### config.mk
export PLATFORM = ihp-sg13g2
export DESIGN_NAME = reset_sequencer
export DESIGN_NICKNAME = d
export VERILOG_FILES = /design/src/rtl/reset_sequencer.sv
export SDC_FILE = /design/constraint.sdc
export NUM_CORES = 1
export LEC_CHECK = 0
export BUFFER_PORTS_ARGS = -buffer_cell sg13g2_buf_2
export CAP_MARGIN = 0
export CORE_UTILIZATION = 30
export DETAILED_ROUTE_END_ITERATION = 16
export GPL_TIMING_DRIVEN = 0
export REMOVE_ABC_BUFFERS = 1
export SETUP_SLACK_MARGIN = 0.1
export SLEW_MARGIN = 0
export SYNTH_ARGS = -nofsm -noshare
export SYNTH_HDL_FRONTEND = slang
export SYNTH_SLANG_ARGS = --single-unit
### constraint.sdc
create_clock -name CLK_I -period 1.05 [get_ports CLK_I]
set_input_delay 0.315 -clock CLK_I [delete_from_list [all_inputs] [get_ports CLK_I]]
set_output_delay 0.315 -clock CLK_I [all_outputs]
set_load 0.005 [all_outputs]
### src/rtl/reset_sequencer.sv
// Releases active-low domain resets one at a time in index order after a hold period,
// with a fixed gap between releases; a level soft request re-runs the sequence.
module reset_sequencer #(
  parameter int OUTPUTS = 4,
  parameter int HOLD    = 8,
  parameter int DELAY   = 16
) (
  input  logic               CLK_I,
  input  logic               RST_I,
  input  logic               SRST_REQ_I,
  output logic [OUTPUTS-1:0] NRST_O,
  output logic               READY_O,
  output logic               BUSY_O
);

  localparam int MAXC = (HOLD > DELAY) ? HOLD : DELAY;
  localparam int CW   = $clog2(MAXC + 1);
  localparam int IW   = $clog2(OUTPUTS + 1);

  localparam logic [1:0] ST_HOLD    = 2'd0;
  localparam logic [1:0] ST_RELEASE = 2'd1;
  localparam logic [1:0] ST_RUN     = 2'd2;

  logic [1:0]         state, state_n;
  logic [CW-1:0]      cnt, cnt_n;
  logic [IW-1:0]      idx, idx_n;
  logic [OUTPUTS-1:0] nrst, nrst_n;
  logic               ready, ready_n;
  logic               busy;

  always_comb begin
    state_n = state;
    cnt_n   = cnt;
    idx_n   = idx;
    nrst_n  = nrst;
    ready_n = ready;
    // A soft request wins over any release that would land on the same edge.
    if (SRST_REQ_I) begin
      state_n = ST_HOLD;
      cnt_n   = '0;
      idx_n   = '0;
      nrst_n  = '0;
      ready_n = 1'b0;
    end else begin
      case (state)
        ST_HOLD: begin
          if (cnt == CW'(HOLD - 1)) begin
            nrst_n[0] = 1'b1;
            cnt_n     = '0;
            idx_n     = IW'(1);
            if (OUTPUTS == 1) begin
              state_n = ST_RUN;
              ready_n = 1'b1;
            end else begin
              state_n = ST_RELEASE;
            end
          end else begin
            cnt_n = cnt + CW'(1);
          end
        end
        ST_RELEASE: begin
          if (cnt == CW'(DELAY - 1)) begin
            for (int i = 0; i < OUTPUTS; i++) begin
              if (idx == IW'(i)) nrst_n[i] = 1'b1;
            end
            idx_n = idx + IW'(1);
            cnt_n = '0;
            if (idx == IW'(OUTPUTS - 1)) begin
              state_n = ST_RUN;
              ready_n = 1'b1;
            end
          end else begin
            cnt_n = cnt + CW'(1);
          end
        end
        ST_RUN: begin
          cnt_n = cnt;
        end
        default: begin
          state_n = ST_HOLD;
          cnt_n   = '0;
          idx_n   = '0;
          nrst_n  = '0;
          ready_n = 1'b0;
        end
      endcase
    end
  end

  always_ff @(posedge CLK_I or posedge RST_I) begin
    if (RST_I) begin
      state <= ST_HOLD;
      cnt   <= '0;
      idx   <= '0;
      nrst  <= '0;
      ready <= 1'b0;
      busy  <= 1'b1;
    end else begin
      state <= state_n;
      cnt   <= cnt_n;
      idx   <= idx_n;
      nrst  <= nrst_n;
      ready <= ready_n;
      busy  <= ~ready_n;
    end
  end

  assign NRST_O  = nrst;
  assign READY_O = ready;
  assign BUSY_O  = busy;

endmodule
==> results.md, run 1 <==
- Multiplexer fraction of the synthesized cell area: ~1.2%
- Critical path launch point type: flop
- Number of standard cells after synthesis: 96
- Total detailed-routing wirelength: 2666 µm
- All-layer global routing usage: 3.574%
- Sequential element share of the synthesized area: 51.74%
- Area of the mapped netlist: 0.001515 mm²
- Total power density per cell area: 669.7 mW/mm²
- Pins over their fanout limit: 0
- Pre-CTS setup slack: -0.008799 ns
- Avg Cell Area, Syn: 15.78 µm²
- Final standard cell utilization of the core: a little under two fifths
- Switching part of the total: 13.95%
- Skew-Pair Late Insertion Delay: ~0.18 ns
- Yosys warning count: 1
- Post-route DRC violation count: 0
- Post-DRT Antenna Nets: 0
- Main combinational cell family by area after synthesis: simple AND/OR/NAND/NOR gates
- Synth cell types: 25
- Synth top area share: 51.74%
- Via count normalized by instance count: 6.198
- Clock buffers created by TritonCTS: 5
- Die outline width: roughly 110 µm
- Internal Pwr Total: between 0.001 and 0.0015 W
- Worst vdd ir: 3.547 mV
- Worst min path class: flop to flop
- Worst Skew: 0.001659 ns
- Max-capacitance violation count: 0
- Tmin final: between 0.9 and 1 ns
- Critical path arrival: between 0.9 and 1 ns
- Worst-path maximum fanout: 8
- Port bufs: 8
- First-pass GRT wire length: 4212 µm
- Critical path cell sequence: buf_4 > nand2_2 > or3_2 > mux2_1 > a21oi_2
- Root buf cell: buf_4
- Maximum number of pins on one net before global-route repair: 9
- Number of hold violations in the final report: 0
- Worst Path Buf+Inv: 1
- Antenna violations before repair: 0
- Basic-gate share of the synthesized area counting and, or, nand and nor cells: between 20% and 30%
- Per-cell routed wire length: 22.03 µm
- Cell Count, Final, Fillers Out: 121
- Area of the core region: 0.004801 mm²
- Kind of end point of the critical path: flop
- Cell type with the highest aggregate area in the netlist: dfrbpq_1
- Placement-stage cell area: 0.001597 mm²
- NetSw: 0.0001678 W
- XOR/XNOR Fraction of Synth Area: 0%
- Final worst path period share: 86.55%
- Max Slew Vio Count: 0
- Leakage component of the power: 192.9 nW
- Combinational Power Share: 4.2%
- Proportion of power drawn by the clock network: roughly a quarter
- Cell count along the critical path: 5
- Detailed-route via count: 750
- Result of the run: completed
- Detailed Place HPWL: 1886 µm
- Nets@finish: ~130
- Area growth, synth to finish: 18.56%
- Number of synthesized register bits: 16
- Worst Setup Slack, final: 0.1413 ns
- Upper clock frequency limit: 1100 MHz
- Top Family by Delay on Critical Path: simple AND/OR/NAND/NOR gates
- Violation count after the first detailed-route iteration: 83
- Layout cell share with drive strength beyond 1: 25.62%
- Clock tree from TritonCTS: built
- Data required time at the worst endpoint: 1.10 ns
- Worst rel slew slack: 90.69%
- Pre-Repair DR Iteration Count: 4
- Number of H-tree levels: 2
- Crit-path slowest cell: dfrbpq_1
- Sequential fraction of design power: 70.6%
- Fin area: about 0.0018 mm²
- Die Span Y: between 100 and 150 µm
- Number of antenna cells inserted: 0
- Inst Count DP: approximately 110
- Setup-violating endpoint count in the final report: 0
- Cell depth of the worst min-delay path: 2
- Clock Tree Buf Depth: 2
- Dominant cells by area after synthesis: dfrbpq_1, a21oi_1, nor2_1
- Worst Reg-to-Reg Cells: 5
- # IOs: 9
- RSZ-0062 raised after global routing: true
- Clock-pin slew on the worst setup and hold paths: about 0.030 ns
- Slew at the pin closest to its max-slew limit: 0.2334 ns
- Type of the worst setup path: flop to flop
- Vias in the first global route: 705
- Placement row count: 18
- Complex-gate fraction of the synthesized area: 15.93%
- Final estimated routing congestion in global placement: 0.4701
- Area of the die: approximately 0.011 mm²
- # Taps: 0
- Effective utilization at floorplan: roughly a third
- Total grt overflow: 0
- CTS Sinks: 16
- Worst path max stage delay: 0.20 ns
==> per-layer routing <==
layer	wire length, µm	track usage, %	vias to the layer above
Metal3	1182	5.770	15
Metal2	1424	8.900	341
Metal5	0	0	-
Metal1	-	-	394
Metal4	60	0	0
==> state kept, by name, summed over array words and instances (netlist names) <==
signal   count
NRST_O       4
cnt          5
READY_O      1
BUSY_O       1
state        2
idx          3
==> stage by stage <==
| step | total power [W] | hold slack, ns | setup TNS (ns) |
|---|---|---|---|
| floorplan | 0.0008816 | 0.2693 | 0 |
| global placement | 0.0008941 | 0.2716 | 0 |
| detailed placement | 0.0008986 | 0.2728 | -0.02211 |
| CTS | 0.001200 | 0.2825 | 0 |
| global route | 0.001236 | 0.3039 | 0 |
| finish | 0.001203 | 0.2812 | 0 |
==> path summary, 6_finish.rpt <==
check | start | endpoint | slack, ns
setup / recovery | state[0] | idx[0] | 0.14
hold / removal | NRST_O[2] | NRST_O[2] | 0.28
setup reg to reg | state[0] | idx[0] | 0.14
hold reg to reg | NRST_O[2] | NRST_O[2] | 0.28
max in group asynchronous | RST_I | state[0] | 0.41
min in group asynchronous | RST_I | BUSY_O | 0.60
==> kinds of logic (layout without fill, tap and decap cells) <==
logic type,after synthesis,after routing
AO/OA/AOI/OAI,25,25
buffers and inverters,12,37
flip-flops,16,16
multiplexers,1,1
AND/OR/NAND/NOR,42,42
==> cell type report <==
class	count	area, µm²
clock buffers	5	72.58
fillers	322	3005
inverters	7	38.10
multi-input cells	68	665.9
flip-flops and latches	16	791.1
repair buffers	25	228.6
==> tightest hold or removal path, cell delays in order, from the launching register on <==
cell and delay, ns:
dfrbpq_1 0.18, a21oi_1 0.04, nor2_1 0.03
==> cells in the final DEF, fill, tap and decap left out, drive strengths merged <==
master / instances
buf: 30
dfrbpq: 16
nor2: 15
a21oi: 14
o21ai: 9
inv: 7
nand3: 4
nand2b: 4
nor3: 4
nand2: 4
or3: 3
nor4: 3
a21o: 2
nor2b: 1
or4: 1
and3: 1
nand3b: 1
mux2: 1
or2: 1
==> power by group through the flow <==
| stage | sequential, W | combinational (W) | clock (W) |
|---|---|---|---|
| floorplan | 0.000854 | 0.0000276 | 0 |
| global route | 0.000850 | 0.0000563 | 0.000330 |
| detailed placement | 0.000857 | 0.0000417 | 0 |
| global placement | 0.000856 | 0.0000379 | 0 |
| finish | 0.000849 | 0.0000499 | 0.000304 |
| CTS | 0.000848 | 0.0000427 | 0.000309 |
==> timing repair <==
item | CTS | global route
pin swaps | 2 | 3
hold buffers | 0 | 0
setup endpoints to repair | 15 | 15
gates resized for setup | 3 | 11
setup buffers | 1 | 9
==> cells in the mapped netlist <==
cell      number
or3_1          2
nor2_1        14
buf_2          3
a21oi_2        1
nor2_2         1
or4_1          1
dfrbpq_1      16
buf_1          2
or3_2          1
nor4_2         1
or2_1          1
a21o_1         1
inv_1          7
a21o_2         1
nor3_1         4
nor4_1         2
and3_1         1
a21oi_1       13
nor2b_1        1
o21ai_1        9
nand2_1        4
nand3b_1       1
nand3_1        4
mux2_1         1
nand2b_1       4
Note: power is estimated with default switching activity, not from simulation.
==> inputs of run 2 (changes only) <==
--- a/config.mk
+++ b/config.mk
@@ -7,8 +7,9 @@
 export LEC_CHECK = 0
 export BUFFER_PORTS_ARGS = -buffer_cell sg13g2_buf_2
 export CAP_MARGIN = 0
-export CORE_UTILIZATION = 30
+export CORE_AREA = 18 18 81 84
 export DETAILED_ROUTE_END_ITERATION = 16
+export DIE_AREA = 0 0 99 102
 export GPL_TIMING_DRIVEN = 0
 export REMOVE_ABC_BUFFERS = 1
 export SETUP_SLACK_MARGIN = 0.1
==> results.md, run 2 (synthesis gave the netlist of run 1 again) <==
- Worst path max stage delay: 0.21 ns
- Pins over their fanout limit: 0
- End point of the critical path: idx[0]
- CTS Sinks: 16
- NetSw: 0.0001626 W
- Proportion of power drawn by the clock network: 19.4%
- Effective utilization at floorplan: 37.78%
- Number of hold violations in the final report: 0
- Clock tree from TritonCTS: built
- Area of the core region: 0.004010 mm²
- Number of antenna cells inserted: 0
- Kind of end point of the critical path: flop
- Internal Pwr Total: 0.0009534 W
- Critical path launch point type: flop
- Post-DRT Antenna Nets: 0
- Worst hold slack across all endpoints: between 0.2 and 0.3 ns
- Nets@finish: ~130
- Total power density per cell area: 615.8 mW/mm²
- Total detailed-routing wirelength: 2774 µm
- Post-route DRC violation count: 0
- Area of the die: 0.01010 mm²
- Detailed Place HPWL: between 1500 and 2000 µm
- Number of buffers added to fix hold violations after cts: 0
- Clock-pin slew on the worst setup and hold paths: 0.05 ns
- Placement row count: 17
- Final estimated routing congestion in global placement: approximately 0.44
- Die outline width: around 99 µm
- Leakage component of the power: between 100 and 150 nW
- Flip-flop count of the largest register after layout: 5
- Area of the multi-input gates: ~690 µm²
- Area growth, synth to finish: 19.64%
- Sequential fraction of design power: 75.9%
- Highest-count cells in the layout ignoring fill and taps: buf_2, nor2_1, a21oi_1, dfrbpq_1
- Critical path cell sequence: nand3_1 > buf_4 > nor2_2 > mux2_1 > a21oi_2
- Layout cell share with drive strength beyond 1: 30.00%
- Worst-path maximum fanout: 5
- Skew-Pair Late Insertion Delay: around 0.18 ns
- Clock buffers created by TritonCTS: 5
- All-layer global routing usage: roughly 4%
- Cell count along the critical path: 5
- Max Slew Vio Count: 0
- Data required time at the worst endpoint: 1.10 ns
- Top Family by Delay on Critical Path: simple AND/OR/NAND/NOR gates
- Clock Tree Buf Depth: 2
- Register with the most flip-flops: cnt
- Total grt overflow: 0
- Die Span Y: ~100 µm
- Worst min path class: flop to flop
- Area occupied by registers: between 700 and 800 µm²
- First-pass GRT wire length: 4284 µm
- R2r endpoint: idx[0]
- Final standard cell utilization of the core: 45.20%
- # IOs: 9
- Worst-case register-to-register setup slack: approximately 0.13 ns
- Violation count after the first detailed-route iteration: 122
- Worst Path Buf+Inv: 1
- Pre-Repair DR Iteration Count: 4
- Combinational Power Share: 4.7%
- RSZ-0062 raised after global routing: true
- Via count normalized by instance count: 6.250
- Max-capacitance violation count: 0
- Antenna violations before repair: 0
- Critical register-to-register path startpoint: cnt[1]
- Per-cell routed wire length: 23.12 µm
- Final worst path period share: ~87%
- Upper clock frequency limit: 1092 MHz
- # Taps: 0
- Type of the worst setup path: flop to flop
- Worst rel slew slack: 90.39%
- Worst Reg-to-Reg Cells: 5
- Switching part of the total: roughly 15%
- Detailed-route via count: 750
- Port bufs: 8
- Worst Skew: between 0.006 and 0.007 ns
- Crit-path slowest cell: mux2_1
- Result of the run: completed
- Root buf cell: buf_2
- Start point of the critical path: cnt[1]
- Filler cell count: 249
- Critical path arrival: 0.97 ns
- Tmin final: around 0.92 ns
- Vias in the first global route: 723
- Slew at the pin closest to its max-slew limit: around 0.24 ns
- Worst vdd ir: 3.456 mV
- Number of H-tree levels: 2
- Most frequent standard cell in the layout excluding fill and tap cells: buf_2
- Maximum number of pins on one net before global-route repair: 9
- Setup-violating endpoint count in the final report: 0
[run 2: cell count changes in the layout (fill, tap and decap cells not counted), sizes merged]
cell,delta
buf,-1
[run 2: final cells by class]
class                   instances  share of cell area [%]
flip-flops and latches         16                   43.64
clock buffers                   5                   2.502
repair buffers                 24                   13.91
inverters                       7                   2.102
multi-input cells              68                   37.84
[run 2: metal layers]
layer,wire length [µm],up-vias,track usage [%]
Metal1,-,389,-
Metal2,1604,328,10.25
Metal3,1009,33,5.871
Metal4,160,0,0.04701
Metal5,0,-,0
[run 2: metrics by stage]
step	setup TNS (ns)	power [W]	setup WS [ns]	std cells	instance area, µm²
5_1_grt	0	0.001163	0.07982	120	1813
3_5_place_dp	-0.1184	0.0008995	-0.04955	106	1597
6_report	0	0.001116	0.1344	120	1813
2_1_floorplan	0	0.0008816	0.1329	91	1473
4_1_cts	0	0.001111	0.1032	113	1673
3_3_place_gp	0	0.0008938	0.01489	99	1546
[run 2: how the worst min path moves through the flow]
stage	from	end	slack [ns]	cells after the start
2_1_floorplan	NRST_O[1]	NRST_O[1]	0.27	2
3_3_place_gp	NRST_O[1]	NRST_O[1]	0.28	2
3_5_place_dp	NRST_O[2]	NRST_O[2]	0.28	2
4_1_cts	NRST_O[2]	NRST_O[2]	0.29	2
5_1_grt	NRST_O[2]	NRST_O[2]	0.31	2
6_report	NRST_O[2]	NRST_O[2]	0.29	2
[run 2: timing repair]
| item | 4_1_cts | 5_1_grt |
|---|---|---|
| endpoints found under the setup margin | 15 | 15 |
| resized for setup | 4 | 17 |
| setup buffers | 2 | 7 |
| pin swaps | 1 | 5 |
[run 2: worst register-to-register path, stage by stage (launching register included)]
cell      delay [ns]
dfrbpq_2        0.20
nand3_1         0.09
buf_4           0.11
nor2_2          0.12
mux2_1          0.21
a21oi_2         0.06
[run 2: power groups by stage]
stage | Clock, W | Combinational, W | Sequential (W)
2_1_floorplan | 0 | 0.0000276 | 0.000854
3_5_place_dp | 0 | 0.0000426 | 0.000857
5_1_grt | 0.000259 | 0.0000577 | 0.000846
3_3_place_gp | 0 | 0.0000372 | 0.000857
6_report | 0.000216 | 0.0000523 | 0.000848
4_1_cts | 0.000223 | 0.0000432 | 0.000845
==> inputs of run 3 (changes only) <==
--- a/config.mk
+++ b/config.mk
@@ -8,6 +8,7 @@
 export BUFFER_PORTS_ARGS = -buffer_cell sg13g2_buf_2
 export CAP_MARGIN = 0
 export CORE_AREA = 18 18 81 84
+export CTS_BUF_LIST = sg13g2_buf_4 sg13g2_buf_8 sg13g2_buf_16
 export DETAILED_ROUTE_END_ITERATION = 16
 export DIE_AREA = 0 0 99 102
 export GPL_TIMING_DRIVEN = 0
==> results.md, run 3 (synthesis gave the netlist of run 1 again) <==
- Result of the run: completed
- Highest-count cells in the layout ignoring fill and taps: nor2_1, a21oi_1, dfrbpq_1
- Critical path arrival: a little under 1 ns
- Number of buffers added to fix hold violations after cts: 0
- Pins over their fanout limit: 0
- Placement-stage cell area: 0.001597 mm²
- Total routed wire length on the Metal2 layer: 1657 µm
- All-layer global routing usage: ~3.9%
- Nets@finish: 124
- Type of the worst setup path: flop to flop
- Metal4 routed wirelength: about 63 µm
- Worst rel slew slack: 90.60%
- Clock buffers created by TritonCTS: 5
- Pre-Repair DR Iteration Count: 4
- Port bufs: 8
- Area of the core region: between 0.004 and 0.005 mm²
- Maximum number of pins on one net before global-route repair: 9
- Upper clock frequency limit: 1085 MHz
- Tmin final: 0.9216 ns
- Detailed Place HPWL: 1971 µm
- Data required time at the worst endpoint: between 1 and 1.5 ns
- RSZ-0062 raised after global routing: true
- Max-capacitance violation count: 0
- Metal3 routed wirelength: 1030 µm
- Filler cell count: 249
- # Taps: 0
- Worst path max stage delay: 0.20 ns
- Placement row count: 17
- Critical path cell sequence: nand3_1 > buf_4 > buf_8 > or3_1 > o21ai_1 > o21ai_1
- Effective utilization at floorplan: between 30% and 40%
- Area of the multi-input gates: 689.5 µm²
- Number of hold violations in the final report: 0
- Slew at the pin closest to its max-slew limit: between 0.2 and 0.25 ns
- Via count normalized by instance count: 6.168
- Crit-path slowest cell: dfrbpq_2
- Number of antenna cells inserted: 0
- Area growth, synth to finish: 21.20%
- Post-DRT Antenna Nets: 0
- Final estimated routing congestion in global placement: around 0.44
- Clock Tree Buf Depth: 2
- Worst min path class: flop to flop
- Register with the most flip-flops: cnt
- Root buf cell: buf_4
- Total grt overflow: 0
- Worst vdd ir: 3.291 mV
- Detailed-route via count: about 730
- Library cell appearing most often on the critical path: o21ai_1
- Max Slew Vio Count: 0
- CTS Sinks: 16
- Number of H-tree levels: 2
- Flip-flop count of the largest register after layout: 5
- Layout cell share with drive strength beyond 1: 30.25%
- Area occupied by registers: 791.1 µm²
- Violation count after the first detailed-route iteration: 106
- Setup-violating endpoint count in the final report: 0
- Total power density per cell area: 655.3 mW/mm²
- Post-route DRC violation count: 0
- Per-cell routed wire length: 23.12 µm
- Final Power: 0.001203 W
- Die Span Y: 102 µm
- Fin area: roughly 0.0018 mm²
- Area of the die: 0.01010 mm²
- Kind of end point of the critical path: flop
- Antenna violations before repair: 0
- First-pass GRT wire length: 4269 µm
- Total detailed-routing wirelength: 2751 µm
- Vias in the first global route: 721
- Worst-path maximum fanout: 5
- Worst Skew: ~0.0035 ns
- # IOs: 9
- Leakage component of the power: 143.4 nW
- Clock tree from TritonCTS: built
- Skew-Pair Late Insertion Delay: approximately 0.18 ns
- Critical path launch point type: flop
- Die outline width: approximately 99 µm
- Final worst path period share: between 80% and 90%
- Clock-pin slew on the worst setup and hold paths: roughly 0.040 ns
==> run 3: worst max-delay path, delay by kind of cell, from the launching register on <==
| family | cells | cell delay, ns |
|---|---|---|
| AO/OA/AOI/OAI | 2 | 0.17 |
| buffers and inverters | 2 | 0.19 |
| flip-flops | 1 | 0.20 |
| AND/OR/NAND/NOR | 2 | 0.23 |
==> run 3: layout make-up <==
type	count	area share [%]
clock buffer	5	3.953
inverter	7	2.075
multi-input combinational	68	37.55
sequential	16	43.08
timing repair buffer	23	13.34
==> run 3: layer usage <==
metal / part of all wire, % / vias to the layer above / GRT usage, %
Metal5: 0 / - / 0
Metal1: - / 390 / -
Metal4: 2.3 / 0 / 0.04701
Metal2: 60 / 328 / 10.25
Metal3: 37 / 16 / 5.760
==> run 3: path summary, 6_finish.rpt <==
check	startpoint	endpoint	slack [ns]	cells after the start
max	cnt[2]	idx[2]	0.13	6
min	NRST_O[2]	NRST_O[2]	0.29	2
max reg2reg	cnt[2]	idx[2]	0.13	6
min reg2reg	NRST_O[2]	NRST_O[2]	0.29	2
max in group asynchronous	RST_I	READY_O	0.43	3
min in group asynchronous	RST_I	BUSY_O	0.58	3
==> run 3: timing repair <==
action                     in CTS  in global routing
pin swaps                       1                  5
setup endpoints to repair      15                 14
setup buffers                   2                  6
resized for setup               4                 17
==> run 3: metrics by stage <==
stage                     util [%]  worst slack [ns]  TNS [ns]  cells  hold slack (ns)
after floorplan                  -            0.1329         0     91           0.2693
after global routing         45.79           0.06560         0    119           0.3034
after CTS                    42.40            0.1066         0    113           0.2912
after global placement       38.55           0.01489         0     99           0.2755
final                        45.79            0.1284         0    119           0.2854
after detailed placement     39.82          -0.04955   -0.1184    106           0.2815
==> run 3: power by group <==
group          total [W]  internal, W  switching [W]
registers       0.000851     0.000842     0.00000926
clock network   0.000302     0.000174       0.000128
logic          0.0000505    0.0000202      0.0000303
